===== config.mk =====
export PLATFORM = asap7
export DESIGN_NAME = pwm_multi_channel
export DESIGN_NICKNAME = d
export VERILOG_FILES = /design/src/rtl/pwm_multi_channel.sv
export SDC_FILE = /design/constraint.sdc
export NUM_CORES = 1
export LEC_CHECK = 0
export BUFFER_PORTS_ARGS = -buffer_cell BUFx2_ASAP7_75t_R
export CAP_MARGIN = 30
export CORE_MARGIN = 2.5
export CORE_UTILIZATION = 35
export CORNER = BC
export CTS_CLUSTER_DIAMETER = 15
export DETAILED_ROUTE_END_ITERATION = 7
export PLACE_DENSITY = 0.57
export SYNTH_ARGS = -nofsm -noshare
export SYNTH_HDL_FRONTEND = slang
export SYNTH_SLANG_ARGS = --single-unit

===== constraint.sdc =====
# times in ps, capacitances in fF
create_clock -name clk -period 240 [get_ports clk]
set_input_delay 48 -clock clk [delete_from_list [all_inputs] [get_ports clk]]
set_output_delay 48 -clock clk [all_outputs]
set_load 1 [all_outputs]

===== src/rtl/pwm_multi_channel.sv =====
// Purpose    : NUM_CH-channel PWM generator with shared period/prescaler, per-channel duty and enables.
// Latency    : out/period_start registered one clock after the counter state; duty write visible 2 clocks after wr_en.
// Backpressure: none; one register write accepted every cycle, writes to unmapped addresses are dropped.
//
// Ports:
//   clk, rst_n         rising-edge clock, synchronous active-low reset
//   wr_en/addr/data    register write port: 0..NUM_CH-1 duty, NUM_CH top, NUM_CH+1 prescaler
//   en_out, en_pwm     per-channel output enable / PWM enable (en_pwm=0 forces the output high)
//   out                registered channel outputs
//   period_start       one-cycle pulse after the period counter wraps to 0
//
// Optional feature: define PWM_SHADOW_EN to latch duty values into shadow
// registers at each period wrap, so duty changes only take effect on period
// boundaries. Without it, duty writes act immediately.

module pwm_multi_channel #(
    parameter int NUM_CH = 16,
    parameter int CNT_W  = 8,
    parameter int PRE_W  = 4,
    localparam int ADDR_W = $clog2(NUM_CH + 2)
) (
    input  logic              clk,
    input  logic              rst_n,
    input  logic              wr_en,
    input  logic [ADDR_W-1:0] wr_addr,
    input  logic [CNT_W-1:0]  wr_data,
    input  logic [NUM_CH-1:0] en_out,
    input  logic [NUM_CH-1:0] en_pwm,
    output logic [NUM_CH-1:0] out,
    output logic              period_start
);

    logic [CNT_W-1:0]  duty [NUM_CH];
    logic [CNT_W-1:0]  d    [NUM_CH];
    logic [CNT_W-1:0]  top;
    logic [PRE_W-1:0]  pre;
    logic [PRE_W-1:0]  pcnt;
    logic [CNT_W-1:0]  cnt;
    logic              tick;
    logic              wrap;
    logic [NUM_CH-1:0] pwm;

    // Register bank
    always_ff @(posedge clk) begin
        if (!rst_n) begin
            for (int i = 0; i < NUM_CH; i++) duty[i] <= '0;
            top <= '1;
            pre <= '0;
        end else if (wr_en) begin
            for (int i = 0; i < NUM_CH; i++) begin
                if (int'(wr_addr) == i) duty[i] <= wr_data;
            end
            if (int'(wr_addr) == NUM_CH)     top <= wr_data;
            if (int'(wr_addr) == NUM_CH + 1) pre <= PRE_W'(wr_data);
        end
    end

    // '>=' rather than '==' so that lowering pre/top below the running count
    // wraps on the next opportunity instead of running the counter all the way round.
    assign tick = (pcnt >= pre);
    assign wrap = tick && (cnt >= top);

    always_ff @(posedge clk) begin
        if (!rst_n) begin
            pcnt         <= '0;
            cnt          <= '0;
            period_start <= 1'b0;
        end else begin
            pcnt         <= tick ? '0 : PRE_W'(pcnt + 1'b1);
            if (tick) cnt <= wrap ? '0 : CNT_W'(cnt + 1'b1);
            period_start <= wrap;
        end
    end

`ifdef PWM_SHADOW_EN
    logic [CNT_W-1:0] sh [NUM_CH];

    // Shadow load samples the duty value present before any same-cycle write.
    always_ff @(posedge clk) begin
        if (!rst_n) begin
            for (int i = 0; i < NUM_CH; i++) sh[i] <= '0;
        end else if (wrap) begin
            for (int i = 0; i < NUM_CH; i++) sh[i] <= duty[i];
        end
    end

    always_comb begin
        for (int i = 0; i < NUM_CH; i++) d[i] = sh[i];
    end
`else
    always_comb begin
        for (int i = 0; i < NUM_CH; i++) d[i] = duty[i];
    end
`endif

    // All-ones duty is pinned high so a full-scale setting never dips low at cnt == top.
    always_comb begin
        pwm = '0;
        for (int i = 0; i < NUM_CH; i++) begin
            pwm[i] = (cnt < d[i]) || (d[i] == '1);
        end
    end

    always_ff @(posedge clk) begin
        if (!rst_n) out <= '0;
        else        out <= en_out & (~en_pwm | pwm);
    end

endmodule


# Yosys cells after proc, flatten, opt, wreduce, memory -nomap -nowiden
# Memory sizes are Yosys's and may differ from the RTL's.
# Index checks and enable logic that the tools add are counted.
dict set report totals {
  mem_count 1
  ramBits 128
  in_bits 48
  elab_cells 183
  output_inout_bits 17
  ff_bits 41
}
dict set report classes {
  n_eq_ne 33
  n_reduce_logical 21
  bitwise_logic 20
  n_mux 82
  order_cmp 18
  addsub 2
}
# memory depth word_bits read_ports rd_clocked_by_memory_dff wr line
set memory_table {}
lappend memory_table {duty 16 8 16 0 16 33} ;# logic [CNT_W-1:0] duty [NUM_CH];
# op n
set op_table {}
lappend op_table {{$mux 8} 17}
lappend op_table {{$eq 8x8->1 const B} 16}
lappend op_table {{$lt 8x8->1} 16}
lappend op_table {{$mux 1} 65}
lappend op_table {{$eq 5x5->1 const B} 10}
lappend op_table {{$eq 5x4->1 const B} 4}
lappend op_table {{$and 16x16->16} 1}
lappend op_table {{$logic_or 1x1->1} 16}
lappend op_table {{$not 16->16} 1}
lappend op_table {{$or 1x1->1} 16}
lappend op_table {{$or 16x16->16} 1}
lappend op_table {{$eq 5x3->1 const B} 2}
lappend op_table {{$add 8x1->8 const B} 1}
lappend op_table {{$ge 8x8->1} 1}
lappend op_table {{$eq 5x2->1 const B} 1}
lappend op_table {{$logic_not 5->1} 1}
lappend op_table {{$add 4x1->4 const B} 1}
lappend op_table {{$ge 4x4->1} 1}
lappend op_table {{$reduce_and 2->1} 2}
lappend op_table {{$reduce_or 2->1} 1}
lappend op_table {{$logic_and 1x1->1} 1}
lappend op_table {{$not 1->1} 1}

# Longest topological paths before layout
# Gate-level depths: netlist of the first run.
dict set report logic_depth {
  depth_word 6
  ltp_mapped 8
  ltp_nobuf 7
}

# Worst setup path after synthesis of the first run
# Ideal clock, no wire load.
dict set report synth_path {
  path_type {reg-to-reg}
  from {register pcnt[0]}
  to {register cnt[2]}
  n_path_buf 1
  synth_period_minus_slack_ps 197.9
  slack_ps 42.1
  t_arrival_ps 182.7
  setup_ps 15.2
  stages_incl_launch_ff 8
  path_cell_list {DFFHQNx1 > AO22x1 > AO222x2 > AND2x4 > BUFx6f > OR3x2 > NAND2x1 > AND3x2}
}
dict set report synth_via {
  elab_chain_cells 3
}
# element line
set synth_rtl {}
lappend synth_rtl {{from (decl)} 37} ;# logic [PRE_W-1:0] pcnt;
lappend synth_rtl {{from (signal assigned)} 69} ;# pcnt <= tick ? '0 : PRE_W'(pcnt + 1'b1);
lappend synth_rtl {{$ge 4x4->1 *} 60} ;# assign tick = (pcnt >= pre);
lappend synth_rtl {{$logic_and 1x1->1} 61} ;# assign wrap = tick && (cnt >= top);
lappend synth_rtl {{$mux 8} 70} ;# if (tick) cnt <= wrap ? '0 : CNT_W'(cnt + 1'b1);
lappend synth_rtl {{to (signal assigned)} 70}
lappend synth_rtl {{to (decl)} 38} ;# logic [CNT_W-1:0] cnt;
# Mark *: on every way between the ends. The rest lies on a longest branch, timed or not.
# A chain may end at the register's enable or synchronous reset.

# Worst setup path after layout of the first run
dict set report layout_path {
  from {register pcnt[1]}
  to {register cnt[5]}
}
# Same word-level chain as after synthesis.

==> results of run 1 <==
[metrics by stage]
stage                     instances  setup WS, ps  utilization
final                          1197          29.8        0.392
after global routing           1197          26.0        0.392
after CTS                      1197          31.0        0.392
after detailed placement       1164          23.4        0.374
after global placement         1164          25.9        0.374
after floorplan                1011          42.1            -
[how the worst max path moves through the flow]
| stage | depth (start not counted) | slack (ps) | endpoint | from |
|---|---|---|---|---|
| floorplan | 7 | 42 | cnt[2]$_SDFFE_PN0P_ | pcnt[0]$_SDFF_PP0_ |
| global placement | 7 | 26 | duty[1][23]$_DFFE_PP_ | wr_addr[4] |
| detailed placement | 7 | 23 | duty[1][21]$_DFFE_PP_ | wr_addr[4] |
| CTS | 6 | 31 | cnt[5]$_SDFFE_PN0P_ | pcnt[1]$_SDFF_PP0_ |
| global route | 6 | 26 | cnt[5]$_SDFFE_PN0P_ | pcnt[1]$_SDFF_PP0_ |
| finish | 6 | 30 | cnt[5]$_SDFFE_PN0P_ | pcnt[1]$_SDFF_PP0_ |
[layer usage]
layer  vias up  track usage
M1        3688            -
M5           0       0.0151
M6           0            0
M7           -            0
M2        5330        0.152
M3         476        0.126
M4          66       0.0175
[logic make-up (layout without fill, tap and decap cells)]
logic type                 after synthesis  in the layout  share of synthesized area
and+or+nand+nor                        235            235                      0.170
adders and majority gates               15             15                     0.0156
DFF                                    169            169                      0.390
xor gates and xnor gates                14             14                     0.0179
AOI/OAI and AO/OA                      342            342                      0.306
buffers and inverters                  236            284                      0.101
[where the power goes]
group	switching, mW	internal [mW]
logic	0.108	0.0816
registers	0.00905	1.08
clock network	0.431	0.716
total	0.548	1.88
[repair_timing]
item / CTS / global route
hold buffers: 1 / 0
endpoints found under the setup margin: 0 / 0
endpoints found under the hold margin: 1 / 0
[flip-flops by register name, summed over array words and instances (netlist names)]
name and cells:
pcnt 4, cnt 8, duty 128, top 8, pre 4, period_start 1
out 16
[final cells by class]
class | count | area [um2]
repair buffers | 89 | 7.20
clock inverters | 5 | 0.394
inverters | 163 | 7.17
clock buffers | 27 | 6.01
multi-input cells | 606 | 64.4
fillers | 1695 | 215
well taps | 138 | 4.02
flip-flops and latches | 169 | 49.3
[critical path, delay by kind of cell, from the launching register on]
kind	cells	cell delay [ps]
AO/OA/AOI/OAI	3	65
flip-flops	1	48
AND/OR/NAND/NOR	3	83
[cell usage in the layout (no fill, tap or decap), drive strengths merged, types with 2 or more instances in the layout]
master	count
AO222	10
OR2	5
AOI221	2
NAND2	60
AND4	4
AND2	20
MAJ	15
AO221	6
OA21	20
OA222	30
XOR2	6
OR5	15
AOI22	3
OA211	90
OR4	20
AND3	94
OR3	5
DFFHQN	169
BUF	116
INV	168
XNOR2	8
OAI21	4
AO21	143
NOR2	12
AO22	31
==> impl_summary.log, run 1 <==
INFO  metric slew-limit-headroom = 0.499
INFO  metric crit-reg2reg-launch = pcnt[1]$_SDFF_PP0_
INFO  metric status = completed
INFO  metric num_vias = between 9,000 and 10,000
INFO  metric antenna_viol_nets_final = 0
INFO  metric num_rows = 69
INFO  metric total_routed_wire_length_on_the_m2_layer = 1300 um
INFO  metric nets = 1,094
INFO  metric period_minus_ws_final = 210 ps
INFO  metric async_reset_ff_frac = 0
INFO  metric die_footprint = 576 um2
INFO  metric cts_inserted_buffers = 17
INFO  metric detailedRoute.firstPassIterationCount = 4
INFO  metric critPathSlowestCell = DFFHQNx1
INFO  metric syn_avg_cell_area = approximately 0.13 um2
INFO  metric grt_max_degree = 82
INFO  metric crit_path_cell_trace = AO22x1 -> AO222x2 -> AND2x4 -> OR4x2 -> OAI21x1 -> AND3x2
INFO  metric clk_pin_slew_worst_paths = between 10 and 15 ps
INFO  metric cts_repair_resize_count = 0
INFO  metric timing.max_cap.violations = 0
INFO  metric synth.top_cell.area_share = 0.390
INFO  metric final.period_utilization = 0.876
INFO  metric place.detailed.hpwl = 2000 um
INFO  metric post_route_cells_drive_above_1_share = 0.313
INFO  metric highest-signal-layer = M5
INFO  metric r2r_cells = 6
INFO  metric detailed_place.area = around 130 um2
INFO  metric post_synth_most_frequent_cells = DFFHQNx1, INVx1, AO21x1, AND3x1, OA211x2
INFO  metric yosysMostFrequentCell = DFFHQNx1
INFO  metric clock_tree.buffer_depth = 2
INFO  metric yosys_most_used_dff = DFFHQNx1
INFO  metric hold_end = out[11]$_SDFF_PN0_
INFO  metric leakagePower = between 90 and 100 nW
INFO  metric cts_post_setup_buffers_inserted = 0
INFO  metric rsz0062_at_grt = false
INFO  metric die_width = 24.0 um
INFO  metric drv_slew = 0
INFO  metric grt_first_pass_wirelength = between 4000 and 5000 um
INFO  metric core_area = 353 um2
INFO  metric route.detailed.wl_per_inst = about 2.6 um
INFO  metric cp-start-kind = register
INFO  metric whs_path_depth = 2
INFO  metric detailedRoute.firstIterationViolations = 233
INFO  metric antenna_cells_inserted = 0
INFO  metric clk_latency = between 60 and 70 ps
INFO  metric worst_min_path_class = in2reg
INFO  metric worst_slack_on_hold_paths = 6.29 ps
INFO  metric first_global_vias = 8,263
INFO  metric min_from = en_out[11]
INFO  metric synth_top_cells_by_area = DFFHQNx1, AO21x1, OA211x2
INFO  metric area_delta_synth_final = 9.55%
INFO  metric die_h = 24.0 um
INFO  metric worst-endpoint-arrival = 264 ps
INFO  metric timing.critical_path.fanout_max = 11
INFO  metric drc = 0
INFO  metric start_util = 0.358
INFO  metric wl_m3 = between 1500 and 2000 um
INFO  metric gp_routability_congestion = 0.536
INFO  metric vdd.ir_drop.worst = about 6000 uV
INFO  metric wl = 3160 um
INFO  metric global_route.usage.total = 0.0641
INFO  metric end_kind = register
INFO  metric yosysWarningCount = 1
INFO  metric ff2ff_setup_slack = 30 ps
INFO  metric post-synth-top-area-cell = DFFHQNx1
INFO  metric post_synthesis_instance_total = 1,011
INFO  metric cts-htree-levels = 4
INFO  metric synth_fp_nets = 1,059
INFO  metric clock_sinks = ~170
INFO  metric setup-tns-final = 0 ps
INFO  metric max_freq = ~4800 MHz
INFO  metric peak_per_stage_delay_on_the_critical_path = 48 ps
INFO  metric critical_path_rt = 294 ps
INFO  metric cts_tree = done
INFO  metric synth_seq_cells = approximately 170
INFO  metric vias_per_cell = 7.99
INFO  metric boundaryPins = 65
INFO  metric grt_remaining_overflow = 0
INFO  metric netlist_area = 126 um2
INFO  metric setup.worst_path.class = reg2reg
INFO  metric worstMarginPinSlew = 160 ps
INFO  metric clk_root_buffer_cell = BUFx4
INFO  metric timing_hold_violations_final = 0
INFO  metric total_power = 2.43 mW
INFO  metric fin_area = 138 um2
INFO  metric power_per_cell_area = 17,500 mW/mm2
INFO  metric finalSetupViolCount = 0
INFO  metric wl_m4 = roughly 280 um
INFO  metric finalClockSkew = about 4.6 ps
INFO  metric io_buffer_count = 64
INFO  metric synth-seq-area-share = 0.390
INFO  metric netlist-cell-type-count = 38
INFO  metric regToRegEndpoint = cnt[5]$_SDFFE_PN0P_
Note: power is estimated with default switching activity, not from simulation.
==> run 2, diff against run 1 <==
--- a/config.mk
+++ b/config.mk
@@ -12,7 +12,7 @@
 export CORNER = BC
 export CTS_CLUSTER_DIAMETER = 15
 export DETAILED_ROUTE_END_ITERATION = 7
-export PLACE_DENSITY = 0.57
+export PLACE_DENSITY = 0.59
 export SYNTH_ARGS = -nofsm -noshare
 export SYNTH_HDL_FRONTEND = slang
 export SYNTH_SLANG_ARGS = --single-unit
==> run 2 against run 1 <==
Effect of this change: combinational power is essentially flat; die area is the same; final cell count grew 0.17%; sequential power is essentially flat.
==> impl_summary.log, run 2 (same netlist as run 1, synthesis figures left out) <==
INFO  metric status = completed
INFO  metric largest_registers = duty: 128 flops, out: 16 flops
INFO  metric timing_hold_violations_final = 0 (unchanged)
INFO  metric clk_pin_slew_worst_paths = 15 ps (about the same)
INFO  metric gp_routability_congestion = 0.543 (+1.3%)
INFO  metric boundaryPins = 65 (unchanged)
INFO  metric crit_family = simple AND/OR/NAND/NOR gates
INFO  metric whs_path_depth = 3 (+1)
INFO  metric finalSetupViolCount = 0 (unchanged)
INFO  metric clk_latency = 65 ps (about the same)
INFO  metric regToRegEndpoint = cnt[5]$_SDFFE_PN0P_
INFO  metric finalClockSkew = 3.93 ps (-0.692 ps)
INFO  metric critical_path_rt = 296 ps (+2 ps)
INFO  metric total_routed_wire_length_on_the_m2_layer = 1260 um (-2.9%)
INFO  metric first_global_vias = 8,457 (+2.3%)
INFO  metric clock_tree.buffer_depth = 2 (unchanged)
INFO  metric detailedRoute.firstIterationViolations = 233 (unchanged)
INFO  metric setup.worst_path.class = reg2reg
INFO  metric ff2ff_setup_slack = 31 ps (about the same)
INFO  metric wl = 3200 um (+1.1%)
INFO  metric route.detailed.wl_per_inst = 2.67 um (+0.97%)
INFO  metric min_from = en_pwm[2]
INFO  metric crit-reg2reg-launch = pcnt[1]$_SDFF_PP0_
INFO  metric antenna_viol_nets_final = 0 (unchanged)
INFO  metric highest-signal-layer = M5
INFO  metric leakagePower = 99.0 nW (+1.3%)
INFO  metric grt_first_pass_wirelength = 4720 um (+1.5%)
INFO  metric r2r_cells = 6 (unchanged)
INFO  metric die_footprint = 576 um2 (unchanged)
INFO  metric place.detailed.hpwl = 1990 um (-0.30%)
INFO  metric num_vias = 9,728 (+1.8%)
INFO  metric layout_commonest_cell = DFFHQNx1
INFO  metric cp-start-kind = register
INFO  metric timing.critical_path.fanout_max = 11 (unchanged)
INFO  metric global_route.usage.total = 0.0645 (+0.000329)
INFO  metric power_per_cell_area = 18,300 mW/mm2 (+4.6%)
INFO  metric vias_per_cell = 8.11 (+1.6%)
INFO  metric largest_reg_flops = 128 (unchanged)
INFO  metric worstMarginPinSlew = 162 ps (+1.88 ps)
INFO  metric timing.max_cap.violations = 0 (unchanged)
INFO  metric die_width = 24.0 um (unchanged)
INFO  metric cts_post_setup_buffers_inserted = 0 (unchanged)
INFO  metric drc = 0 (unchanged)
INFO  metric grt_remaining_overflow = 0 (unchanged)
INFO  metric clock_sinks = 169 (unchanged)
INFO  metric setup-tns-final = 0 ps (unchanged)
INFO  metric grt_max_degree = 75 (-8.5%)
INFO  metric max_freq = 4770 MHz (+0.38%)
INFO  metric hold_end = out[2]$_SDFF_PN0_
INFO  metric antenna_cells_inserted = 0 (unchanged)
INFO  metric crit_path_cell_trace = AO22x1 -> AO222x2 -> AND2x4 -> OR4x2 -> OAI21x1 -> AND3x2
INFO  metric worst-endpoint-arrival = 265 ps (about the same)
INFO  metric drv_slew = 0 (unchanged)
INFO  metric num_rows = 69 (unchanged)
INFO  metric wl_m3 = 1550 um (+3.3%)
INFO  metric clk_root_buffer_cell = BUFx4
INFO  metric cts-htree-levels = 4 (unchanged)
INFO  metric vdd.ir_drop.worst = 6280 uV (+2.4%)
INFO  metric worst_slack_on_hold_paths = 4.93 ps (-1.36 ps)
INFO  metric peak_per_stage_delay_on_the_critical_path = 48 ps (about the same)
INFO  metric io_buffer_count = 64 (unchanged)
INFO  metric worst_min_path_class = in2reg
INFO  metric period_minus_ws_final = 209 ps (-0.794 ps)
INFO  metric layout_common_cells = DFFHQNx1, INVx1, AO21x1, AND3x1, OA211x2
INFO  metric slew-limit-headroom = 0.493 (-0.00588)
INFO  metric core_area = 353 um2 (unchanged)
INFO  metric wl_m4 = 301 um (+7.5%)
INFO  metric rsz0062_at_grt = false
INFO  metric critPathSlowestCell = DFFHQNx1
INFO  metric nets = 1,096 (+0.18%)
INFO  metric end_kind = register
INFO  metric post_route_cells_drive_above_1_share = 0.314 (+0.00130)
INFO  metric detailedRoute.firstPassIterationCount = 4 (unchanged)
INFO  metric area_delta_synth_final = 10.3%
INFO  metric final.period_utilization = 0.873 (-0.00331)
INFO  metric die_h = 24.0 um (unchanged)
INFO  metric start_util = 0.358 (unchanged)
INFO  metric top_register = duty
INFO  metric cts_tree = done
INFO  metric worstPathBufferInverterCount = 0 (unchanged)
INFO  metric cp_num_cells = 6 (unchanged)
INFO  metric cts_inserted_buffers = 17 (unchanged)
run 2: cell count changes in the layout (fill, tap and decap cells not counted):
cell    before  now
BUFx24       4    6
INVx3        5    2
BUFx3       19   20
BUFx2       65   67
BUFx4f       3    2
BUFx12       2    3
run 2: what timing repair did:
item / in CTS / in global routing
endpoints found under the hold margin: 6 / 0
hold buffers: 2 / 0
gates resized for setup: 0 / 0
run 2: worst reg2reg max path, stage by stage, from the launching register on:
cell	delay, ps
DFFHQNx1	48
AO22x1	25
AO222x2	28
AND2x4	20
OR4x2	45
OAI21x1	13
AND3x2	21
run 2: power breakdown:
part           internal (mW)  switching, mW
Sequential              1.08        0.00977
Combinational         0.0816          0.108
Clock                  0.844          0.433
Total                   2.01          0.550
run 2: through the flow:
stage               area [um2]  utilization  worst slack [ps]  instances  total power, mW
global placement           132        0.374              25.3       1165             1.32
floorplan                  126            -              42.1       1011             1.27
detailed placement         132        0.374              24.6       1165             1.32
finish                     139        0.395              30.6       1199             2.56
global route               139        0.395              24.5       1199             2.61
CTS                        139        0.395              31.3       1199             2.57
run 2: how the worst max path moves through the flow:
| stage | startpoint | endpoint | slack (ps) |
|---|---|---|---|
| final | pcnt[1]$_SDFF_PP0_ | cnt[5]$_SDFFE_PN0P_ | 31 |
| after global routing | pcnt[1]$_SDFF_PP0_ | cnt[5]$_SDFFE_PN0P_ | 24 |
| after global placement | wr_addr[4] | duty[0][55]$_SDFFCE_PN0P_ | 25 |
| after floorplan | pcnt[0]$_SDFF_PP0_ | cnt[2]$_SDFFE_PN0P_ | 42 |
| after CTS | pcnt[1]$_SDFF_PP0_ | cnt[5]$_SDFFE_PN0P_ | 31 |
| after detailed placement | wr_addr[4] | duty[0][55]$_SDFFCE_PN0P_ | 25 |
run 2: metal layers:
| metal | up-vias | GRT usage |
|---|---|---|
| M6 | 0 | 0 |
| M1 | 3693 | - |
| M5 | 0 | 0.0149 |
| M3 | 541 | 0.127 |
| M4 | 60 | 0.0178 |
| M2 | 5434 | 0.152 |
| M7 | - | 0 |
run 2: final cells by class:
class                      instances  area (um2)
clock inverter                     2       0.175
sequential                       169        49.3
inverter                         163        7.17
clock buffer                      30        7.07
timing repair buffer              91        7.36
fill                            1668         214
multi-input combinational        606        64.4
tap                              138        4.02
